**config.mk**
```make
export PLATFORM = ihp-sg13g2
export DESIGN_NAME = nibble_serial_adder
export DESIGN_NICKNAME = d
export VERILOG_FILES = /design/src/rtl/nibble_serial_adder.sv
export SDC_FILE = /design/constraint.sdc
export NUM_CORES = 1
export LEC_CHECK = 0
export BUFFER_PORTS_ARGS = -buffer_cell sg13g2_buf_2
export CORE_MARGIN = 20
export CORE_UTILIZATION = 35
export DETAILED_ROUTE_END_ITERATION = 16
export MAX_ROUTING_LAYER = Metal4
export PLACE_DENSITY_LB_ADDON = 0.12
export SYNTH_ARGS = -nofsm -noshare
export SYNTH_HDL_FRONTEND = slang
export SYNTH_SLANG_ARGS = --single-unit
```
**constraint.sdc**
```tcl
create_clock -name clk -period 1.83 [get_ports clk]
set_clock_uncertainty 0.2 [all_clocks]
set_input_delay 0.0915 -clock clk [delete_from_list [all_inputs] [get_ports clk]]
set_output_delay 0.0915 -clock clk [all_outputs]
set_load 0.1 [all_outputs]
```
**src/rtl/nibble_serial_adder.sv**
```systemverilog
// nibble_serial_adder
//   Multi-cycle WIDTH-bit adder. Operands stream through one 4-bit
//   carry-lookahead slice (lookahead_adder_4bits), one nibble per clock,
//   least-significant nibble first. The result is published on the
//   RUN->DONE transition.
//
// Optional feature: define NSA_OVERFLOW_EN to add the signed-overflow
//   output (ovf) and the operand-MSB capture registers behind it.
//
// Ports
//   clk        rising-edge clock
//   rst        asynchronous active-high reset
//   start      request; a, b, cin sampled with it in IDLE or DONE
//   a, b       WIDTH-bit operands
//   cin        carry-in
//   busy       high while nibbles are being processed (state RUN)
//   done       one-cycle result-valid pulse (state DONE)
//   sum        registered result, held until the next RUN->DONE
//   cout       registered carry-out of the MSB nibble
//   ovf        signed overflow (NSA_OVERFLOW_EN only)
//   dbg_state  current FSM state (0 IDLE, 1 RUN, 2 DONE)
//
// Handshake: start is a request without ready; it is accepted on any
//   rising edge where the FSM is in IDLE or DONE and ignored while busy.
//   done is high for exactly one cycle per accepted request; busy and
//   done are never high together.

module lookahead_adder_4bits (
    input  logic [3:0] a,
    input  logic [3:0] b,
    input  logic       cin,
    output logic [3:0] sum,
    output logic       cout
);
    logic [3:0] g;
    logic [3:0] p;
    logic [4:0] c;

    assign g = a & b;
    assign p = a ^ b;

    // Every carry is a flat two-level function of g, p and cin.
    assign c[0] = cin;
    assign c[1] = g[0] | (p[0] & cin);
    assign c[2] = g[1] | (p[1] & g[0]) | (p[1] & p[0] & cin);
    assign c[3] = g[2] | (p[2] & g[1]) | (p[2] & p[1] & g[0])
                | (p[2] & p[1] & p[0] & cin);
    assign c[4] = g[3] | (p[3] & g[2]) | (p[3] & p[2] & g[1])
                | (p[3] & p[2] & p[1] & g[0])
                | (p[3] & p[2] & p[1] & p[0] & cin);

    assign sum  = p ^ c[3:0];
    assign cout = c[4];
endmodule

module nibble_serial_adder #(
    parameter int WIDTH = 16
) (
    input  logic             clk,
    input  logic             rst,
    input  logic             start,
    input  logic [WIDTH-1:0] a,
    input  logic [WIDTH-1:0] b,
    input  logic             cin,
    output logic             busy,
    output logic             done,
    output logic [WIDTH-1:0] sum,
    output logic             cout,
    output logic [1:0]       dbg_state
`ifdef NSA_OVERFLOW_EN
    ,
    output logic             ovf
`endif
);
    localparam int NIB = WIDTH / 4;
    localparam int CW  = (NIB > 1) ? $clog2(NIB) : 1;
    localparam logic [CW-1:0] LAST = CW'(NIB - 1);

    typedef enum logic [1:0] {
        IDLE = 2'd0,
        RUN  = 2'd1,
        DONE = 2'd2
    } state_t;

    state_t state;
    state_t state_nxt;

    logic [WIDTH-1:0] a_reg;
    logic [WIDTH-1:0] b_reg;
    logic             carry;
    logic [CW-1:0]    cnt;
    logic [WIDTH-1:0] res_sh;

    logic [3:0]       nib_sum;
    logic             nib_cout;
    logic             last;
    logic [WIDTH+3:0] shift_cat;
    logic [WIDTH-1:0] res_next;

`ifdef NSA_OVERFLOW_EN
    logic a_msb;
    logic b_msb;
`endif

    lookahead_adder_4bits u_cla (
        .a    (a_reg[3:0]),
        .b    (b_reg[3:0]),
        .cin  (carry),
        .sum  (nib_sum),
        .cout (nib_cout)
    );

    assign last = (cnt == LAST);

    // New nibble enters at the top; after NIB shifts nibble 0 sits at the
    // bottom. Built through a wider concatenation so WIDTH=4 needs no
    // empty slice.
    assign shift_cat = {nib_sum, res_sh};
    assign res_next  = shift_cat[WIDTH+3:4];

    // State register
    always_ff @(posedge clk or posedge rst) begin
        if (rst) begin
            state <= IDLE;
        end else begin
            state <= state_nxt;
        end
    end

    // Next-state logic
    always_comb begin
        state_nxt = state;
        case (state)
            IDLE:    state_nxt = start ? RUN : IDLE;
            RUN:     state_nxt = last ? DONE : RUN;
            DONE:    state_nxt = start ? RUN : IDLE;
            default: state_nxt = IDLE;
        endcase
    end

    assign busy      = (state == RUN);
    assign done      = (state == DONE);
    assign dbg_state = state;

    // Datapath
    always_ff @(posedge clk or posedge rst) begin
        if (rst) begin
            a_reg  <= '0;
            b_reg  <= '0;
            carry  <= 1'b0;
            cnt    <= '0;
            res_sh <= '0;
            sum    <= '0;
            cout   <= 1'b0;
`ifdef NSA_OVERFLOW_EN
            a_msb  <= 1'b0;
            b_msb  <= 1'b0;
            ovf    <= 1'b0;
`endif
        end else if (state == RUN) begin
            a_reg  <= a_reg >> 4;
            b_reg  <= b_reg >> 4;
            carry  <= nib_cout;
            res_sh <= res_next;
            if (last) begin
                // Final nibble: publish the completed shift value directly.
                sum  <= res_next;
                cout <= nib_cout;
`ifdef NSA_OVERFLOW_EN
                ovf  <= (a_msb ~^ b_msb) & (a_msb ^ res_next[WIDTH-1]);
`endif
            end else begin
                cnt <= cnt + 1'b1;
            end
        end else if (start) begin
            a_reg <= a;
            b_reg <= b;
            carry <= cin;
            cnt   <= '0;
`ifdef NSA_OVERFLOW_EN
            a_msb <= a[WIDTH-1];
            b_msb <= b[WIDTH-1];
`endif
        end
    end
endmodule

```
==> out/results.ini, run 1 <==
[setup_path]
cp-start-kind = flip-flop
worst_path_largest_cell_delay_ns = 0.23
critical_path.startpoint = dbg_state[1]
crit_chain = nand2b_2 > inv_2 > buf_1 > buf_1 > buf_1 > buf_16
cp_top_family = buffers and inverters
crit_arrival_ns = 1.40
critPathCaptureType = output pin
path_buf_inv = 5
cp_max_fo = 8
cpMaxStageDelayCell = buf_1
r2r-start = dbg_state[1]
cpMostUsedCell = buf_1
crit_required_ns = 1.54
criticalPathCategory = reg -> out

[clock_network]
clk_pin_slew_ns = 0.03
cts_tree = built
cts_setup_buffers = 0
cts_buffers = 17
clock-root-buffer = buf_4
clk_latency_ns = 0.33
ctsLongestPathBuffers = 2
h-tree-depth = 4
cts_sinks = 66

[yosys]
synth_top_area_share_pct = 59.6
synth.most_common_cell = dfrbpq_1
synth_ff_type = dfrbpq_1
ys_types = 25
ys_top_cells_by_area = dfrbpq_1 (60%), mux2_1 (7.7%), a21oi_1 (6.7%)
synth-seq-area-share_pct = 59.6
yosys-top-cells-count = dfrbpq_1 (66), a21oi_1 (40), nand2_1 (39)
syn_area_mm2 = 0.00543
synth_nets = 324
syn-instance-count = 288
synth-seq-cells = 66
ys_warn_count = 1
syn_avg_cell_area_um2 = 18.8
yosysTopAreaCell = dfrbpq_1

[grt]
grt_max_degree = 17
grt_pass1_vias = 2616
antenna_found_initial = 0
grt-ovfl-total = 0
grt_pass1_wl_mm = 15.7
track_usage_pct = 7.29

[power_and_ir_drop]
seq_power_share_pct = 47.8
peakVddDrop_uv = 19700
comb_power_share_pct = 35.6
p_leak_nw = 539
intPower_mw = 4.47
switching_share_pct = 32.1
pwr_density_cell_mw_per_mm2 = 911
power_frac_clock_pct = 16.6
p_switching_mw = 2.12

[timing]
worst_pin_slew_ns = 0.288
fmax_ghz = 0.590
drv_fanout = 1
fin_setup_tns_ns = 0
period_share_pct = 92.6
hold_viol_final = 0
slew_viol_final = 0
relSlewSlack_pct = 88.5
setup_violations = 0
hold_ws_ns = 0.0781
min_period_ns = 1.69
rsz0062_at_grt = false

[final_layout]
area_delta_synth_final_pct = 33.4
fillers = 868
multi_input_area_mm2 = 0.00199
ff_latch_area_mm2 = 0.00323
fin_nets = 458
layout-drive-gt1-share_pct = 18.7
diodes = 0
fin_area_mm2 = 0.00724

[drt]
wirelength_mm = 9.87
routed_wire_length_per_instance_um = 22.7
dr.pass1.iters = 4
drt_iter0_drc = 63
antenna_left = 0
drc = 0
vias = 2366
vias_per_cell = 5.45

[place]
gp_congestion = 0.635
io_buffers = 56
place_area_mm2 = 0.00608
dp_hpwl_mm = 7.17

[die]
die_area_mm2 = 0.0271
core.rowCount = 32
n_tap_cell = 0
start_util_pct = 36.1
fp.dieH_um = 165
dieWidth_um = 165
io_pins = 57
core_area_mm2 = 0.0150

[min_path]
min_from = a_reg[7]
hp-class = reg -> reg

[run_status]
status = finished with violations
violations = fanout limit

[run]
cap_violations = 0

-- placed cells by master (no fill, tap or decap), types with 2 or more instances in the layout --
cell type and n:
buf_2 58, buf_8 17, buf_1 31, xnor2_1 6
nand2b_1 10, nand3_1 4, nand2_1 39, nor3_1 2
dlygate4sd3_1 42, a21oi_1 40, a22oi_1 2, dfrbpq_1 66
o21ai_1 32, mux2_1 23, nand4_1 2, nor2b_1 29
nor2_1 5, inv_1 17
-- worst reg2reg max path: cells and delay by family, from the launching register on --
kind / cells / stage delay (ns)
compound gates: 1 / 0.06
buf+inv: 4 / 0.77
flops: 1 / 0.19
simple gates: 1 / 0.12
-- final timing paths --
check / slack (ns) / endpoint / cells after the start
hold / removal: 0.08 / a_reg[3] / 2
setup reg to reg: 0.37 / b_reg[15] / 6
min in group asynchronous: 0.29 / b_reg[3] / 3
max in group asynchronous: 0.66 / sum[15] / 5
setup / recovery: 0.14 / busy / 6
hold reg to reg: 0.08 / a_reg[3] / 2
-- layer usage --
metal	GRT usage [%]	vias up	wire, um
Metal3	8.47	11	4350
Metal5	-	-	0
Metal4	0	0	56
Metal1	-	1317	-
Metal2	13.1	1038	5460
-- power by group through the flow --
stage / clock network, mW / registers [mW] / logic (mW)
after CTS: 1.12 / 3.16 / 2.37
after floorplan: 0 / 3.76 / 1.17
final: 1.10 / 3.15 / 2.34
after global routing: 1.18 / 3.21 / 2.53
after global placement: 0 / 3.17 / 2.27
after detailed placement: 0 / 3.18 / 2.28
-- stage by stage --
stage | total power [mW] | instances | worst slack [ns] | utilization (%)
after floorplan | 4.93 | 288 | 0.176 | -
after global placement | 5.44 | 361 | 0.465 | 40.4
after detailed placement | 5.46 | 361 | 0.405 | 40.4
after CTS | 6.65 | 434 | 0.106 | 48.1
after global routing | 6.91 | 434 | 0.0136 | 48.1
final | 6.59 | 434 | 0.136 | 48.1
-- what timing repair did --
item / CTS / global route
endpoints found under the hold margin: 35 / 0
hold buffers: 42 / 0
gates resized for setup: 0 / 0
-- logic make-up (layout without fill, tap and decap cells) --
kind of cell           count (synthesis)  in the layout  share of synthesized area (%)
flip-flops                            66             66                           59.6
XOR/XNOR                               7              7                           1.87
multiplexers                          23             23                           7.69
AO/OA/AOI/OAI                         76             76                           12.9
AND/OR/NAND/NOR                       93             93                           14.2
buffers and inverters                 23            169                           3.65
-- cell type report --
class | count | share of cell area [%]
clock buffer | 17 | 5.42
clock inverter | 14 | 1.05
multi-input combinational | 199 | 27.6
inverter | 5 | 0.476
sequential | 66 | 44.7
timing repair buffer | 133 | 20.8
Note: power is estimated with default switching activity, not from simulation.
==> run 2: changes to the inputs <==
CORE_ASPECT_RATIO = 0.7   (was not set)
CTS_CLUSTER_DIAMETER = 30   (was not set)
==> run 2 against run 1 <==
Against the previous run: the run still ends with fanout limit unresolved; fmax increased by 0.43%; utilization up 3.3 points; total power rose by 11%; sequential cell count stayed put; sequential share of layout area down 1.5 points; via count is 1.6% lower; wire length increased by 2.5%; die area increased by 0.59%; non-clock buffer count shrank 1; critical path type unchanged.
==> out/results.ini, run 2 (synthesis results as in run 1) <==
[power_and_ir_drop]
pwr_density_cell_mw_per_mm2 = 975
p_leak_nw = 503
peakVddDrop_uv = 13300

[die]
n_tap_cell = 0
core.rowCount = 26
start_util_pct = 37.2
fp.dieH_um = 144
io_pins = 57
core_area_mm2 = 0.0146
die_area_mm2 = 0.0272
dieWidth_um = 189

[setup_path]
criticalPathCategory = reg -> out
cpMaxStageDelayCell = buf_4
cpMostUsedCell = buf_1
critPathCaptureType = output pin
rrSetupSlack_ns = 0.42
cp_max_fo = 8
worst_path_largest_cell_delay_ns = 0.21
crit_chain = nand2b_2 > inv_2 > buf_1 > buf_1 > buf_1 > buf_4
path_buf_inv = 5
cp_top_family = buffers and inverters
crit_required_ns = 1.54
r2r_end = sum[2]
r2r-start = dbg_state[1]
cp-start-kind = flip-flop
reg2reg_depth = 6
crit_arrival_ns = 1.40

[run_status]
status = finished with violations
violations = fanout limit

[grt]
grt-ovfl-total = 0
grt_pass1_wl_mm = 16.5
grt_max_degree = 17
track_usage_pct = 7.34
grt_pass1_vias = 2651
antenna_found_initial = 0

[drt]
metal4_length_um = 17
wl_metal2_mm = 4.99
drt_iter0_drc = 67
dr.pass1.iters = 6
routed_wire_length_per_instance_um = 23.4
wirelength_mm = 10.1
antenna_left = 0
highest_layer = Metal4
drc = 0
vias = 2329
dr_wl_metal3_mm = 5.11
vias_per_cell = 5.38

[final_layout]
final_cell_mix = dfrbpq_1 (66), buf_2 (57), a21oi_1 (40)
area_delta_synth_final_pct = 38.1
fin_nets = 457
layout-drive-gt1-share_pct = 18.2
fillers = 818
diodes = 0
final_common_cell = dfrbpq_1

[timing]
min_period_ns = 1.69
fmax_ghz = 0.593
setup_violations = 0
fin_setup_tns_ns = 0
drv_fanout = 1
timing.final.ws_setup_ns = 0.143
period_share_pct = 92.2
hold_viol_final = 0
worst_pin_slew_ns = 0.269
slew_viol_final = 0
relSlewSlack_pct = 89.3

[clock_network]
cts_tree = built
cts_sinks = 66
cts_buffers = 17
h-tree-depth = 4
clk_latency_ns = 0.29
cts_setup_buffers = 0
ctsLongestPathBuffers = 2
clk_pin_slew_ns = 0.03
clock-root-buffer = buf_8

[place]
dp_slack_ns = 0.392
gp_congestion = 0.617
dp_hpwl_mm = 7.56
io_buffers = 56

[min_path]
min_to = a_reg[6]
hp-class = in -> reg
min_from = start
holdPathStages = 4

[run]
cap_violations = 0

[run 2: cell count changes in the layout (fill, tap and decap cells not counted)]
cell,previous run,this run
buf_2,58,57
dlygate4sd3_1,42,37
buf_16,1,16
buf_1,31,37
buf_8,17,1
[run 2: stage by stage]
| stage | cells | power (mW) | cell area, um2 | hold WS [ns] | utilization [%] |
|---|---|---|---|---|---|
| after CTS | 433 | 7.38 | 7490 | 0.00783 | 51.4 |
| after floorplan | 288 | 4.93 | 5430 | -0.00274 | - |
| after detailed placement | 365 | 5.42 | 6060 | 0.0670 | 41.5 |
| final | 433 | 7.30 | 7490 | 0.0141 | 51.4 |
| after global routing | 433 | 7.67 | 7490 | 0.0403 | 51.4 |
| after global placement | 365 | 5.42 | 6060 | 0.0643 | 41.5 |
[run 2: worst max-delay path by stage]
| stage | startpoint | to | slack [ns] | cells after the start |
|---|---|---|---|---|
| CTS | dbg_state[1] | busy | 0.06 | 6 |
| floorplan | rst | a_reg[0] | 0.18 | 1 |
| global route | dbg_state[0] | busy | -0.006 | 6 |
| finish | dbg_state[1] | busy | 0.14 | 6 |
| detailed placement | dbg_state[1] | busy | 0.39 | 6 |
| global placement | dbg_state[1] | busy | 0.43 | 6 |
[run 2: report_power, final]
| part | switching [mW] | internal, mW |
|---|---|---|
| Clock | 0.529 | 1.33 |
| Sequential | 0.261 | 2.89 |
| Combinational | 1.44 | 0.850 |
| Total | 2.24 | 5.07 |
[run 2: worst register-to-register path, stage by stage (launching register included)]
cell	delay, ns
dfrbpq_1	0.19
nand2b_2	0.15
inv_2	0.05
nand3_1	0.25
inv_4	0.08
buf_1	0.18
mux2_1	0.20
[run 2: layout make-up]
class | count | area, um2 | share of cell area, %
inverters | 5 | 34.5 | 0.460
repair buffers | 132 | 1400 | 18.7
flip-flops and latches | 66 | 3230 | 43.2
clock buffers | 17 | 749 | 10.0
multi-input cells | 199 | 1990 | 26.6
clock inverters | 14 | 76.2 | 1.02
[run 2: metal layers]
layer | vias up | track usage (%)
Metal1 | 1308 | -
Metal2 | 1017 | 11.6
Metal3 | 4 | 9.72
Metal4 | 0 | 0
Metal5 | - | -
[run 2: what timing repair did]
action                     in CTS  in global routing
hold buffers                   37                  0
setup endpoints to repair       0                  1
hold endpoints to repair       33                  0
resized for setup               0                  1
==> run 3: changes to the inputs <==
--- a/constraint.sdc
+++ b/constraint.sdc
@@ -4,2 +4,2 @@
 set_output_delay 0.0915 -clock clk [all_outputs]
-set_load 0.1 [all_outputs]
+set_load 0.02 [all_outputs]
==> run 3 against run 2 <==
Against the previous run: the flow finishes with violations (hold timing, fanout limit); wire length is 0.21% higher; total power is 8.6% lower; register-to-register slack worse by 0.09 ns; critical path depth stayed put; largest cell class unchanged.
==> out/results.ini, run 3 (synthesis results as in run 1) <==
[clock_network]
hold_buffers = 41
cts_sinks = 66
cts_buffers = 17
clk_latency_ns = 0.29
post_cts_resized = 0
cts_tree = built
clock-root-buffer = buf_8
cts_setup_buffers = 0
ctsLongestPathBuffers = 2
h-tree-depth = 4
clk_pin_slew_ns = 0.03

[final_layout]
diodes = 0
final_common_cell = dfrbpq_1
fillers = 827
area_delta_synth_final_pct = 39.0
fin_area_mm2 = 0.00754
fin_nets = 459
fin_util_pct = 51.7
ff_latch_area_mm2 = 0.00323
layout-drive-gt1-share_pct = 17.9
multi_input_area_mm2 = 0.00199
fin_cells = 435
final_cell_mix = dfrbpq_1 (66), buf_2 (56), dlygate4sd3_1 (41)

[place]
io_buffers = 56
dp_slack_ns = 0.318
placed_cells = 363
place_area_mm2 = 0.00605
dp_hpwl_mm = 7.41
gp_congestion = 0.618

[timing]
fmax_ghz = 0.601
relSlewSlack_pct = 87.8
timing.final.ws_setup_ns = 0.166
hold_viol_final = 1
slew_viol_final = 0
setup_violations = 0
period_share_pct = 91.0
rsz0062_at_grt = false
fin_setup_tns_ns = 0
drv_fanout = 1
min_period_ns = 1.66
hold_ws_ns = -0.00158
worst_pin_slew_ns = 0.307

[drt]
dr.pass1.iters = 4
drc = 0
vias_per_cell = 5.44
antenna_left = 0
wirelength_mm = 10.1
vias = 2368
routed_wire_length_per_instance_um = 23.3
drt_iter0_drc = 71

[setup_path]
crit_arrival_ns = 1.37
cpMostUsedCell = buf_1
worst_path_largest_cell_delay_ns = 0.19
crit_required_ns = 1.54
cpMaxStageDelayCell = dfrbpq_1
crit_chain = nand2b_2 > inv_2 > buf_1 > buf_1 > buf_1 > buf_2
criticalPathCategory = reg -> out
critPathCaptureType = output pin
cp-start-kind = flip-flop
cp_max_fo = 8

[grt]
grt_pass1_vias = 2661
grt_max_degree = 17
grt-ovfl-total = 0
track_usage_pct = 7.33
top_usage_layer = Metal2
grt_pass1_wl_mm = 16.4
grtUsagemetal4_pct = 0
antenna_found_initial = 0
gr-usage-metal3_pct = 9.20
use_metal2_pct = 12.3

[power_and_ir_drop]
pwr_density_cell_mw_per_mm2 = 885
intPower_mw = 5.05
switching_share_pct = 24.3
power_frac_clock_pct = 27.8
peakVddDrop_uv = 7470
comb_power_share_pct = 25.1
seq_power_share_pct = 47.2
p_leak_nw = 499
total_power_mw = 6.67
p_switching_mw = 1.62

[run_status]
status = finished with violations
violations = hold timing, fanout limit

[die]
start_util_pct = 37.2
fp.dieH_um = 144
core_area_mm2 = 0.0146
dieWidth_um = 189
core.rowCount = 26
die_area_mm2 = 0.0272
n_tap_cell = 0
io_pins = 57

[min_path]
hp-class = in -> async

[run]
cap_violations = 0

-- run 3: changes by cell type in the layout (fill, tap and decap cells not counted) --
cell / delta
dlygate4sd3_1: +4
buf_1: -1
buf_2: -1
-- run 3: area by class of cell --
type                            instances  share of cell area [%]
Sequential cell                        66                    42.9
Multi-Input combinational cell        199                    26.4
Timing Repair Buffer                  134                    19.3
Clock buffer                           17                    9.94
Clock inverter                         14                    1.01
Inverter                                5                   0.457
-- run 3: critical path, delay by kind of cell (launching register included) --
kind,cells,cell delay (ns)
and+or+nand+nor,1,0.15
buffers and inverters,5,0.74
DFF,1,0.19
-- run 3: power groups by stage --
stage | sequential [mW] | combinational, mW | clock, mW
2_1_floorplan | 3.20 | 1.11 | 0
3_3_place_gp | 3.18 | 1.63 | 0
3_5_place_dp | 3.17 | 1.63 | 0
4_1_cts | 3.16 | 1.70 | 1.89
5_1_grt | 3.21 | 1.87 | 1.94
6_report | 3.15 | 1.67 | 1.85
-- run 3: path summary, 6_finish.rpt --
check / end / depth (start not counted) / slack, ns / startpoint
worst max-delay path: busy / 6 / 0.17 / dbg_state[1]
worst max register to register: sum[12] / 6 / 0.33 / dbg_state[1]
worst min-delay path: a_reg[10] / 2 / -0.002 / rst
max in group asynchronous: a_reg[2] / 4 / 0.99 / rst
worst min register to register: a_reg[9] / 2 / 0.08 / a_reg[13]
min in group clk: a_reg[4] / 4 / 0.01 / start
-- run 3: layer usage --
layer	share of wire, %	vias up	routed length (um)
Metal1	-	1312	-
Metal2	50	1046	5060
Metal3	50	10	5040
Metal4	0.28	0	28
Metal5	0	-	0
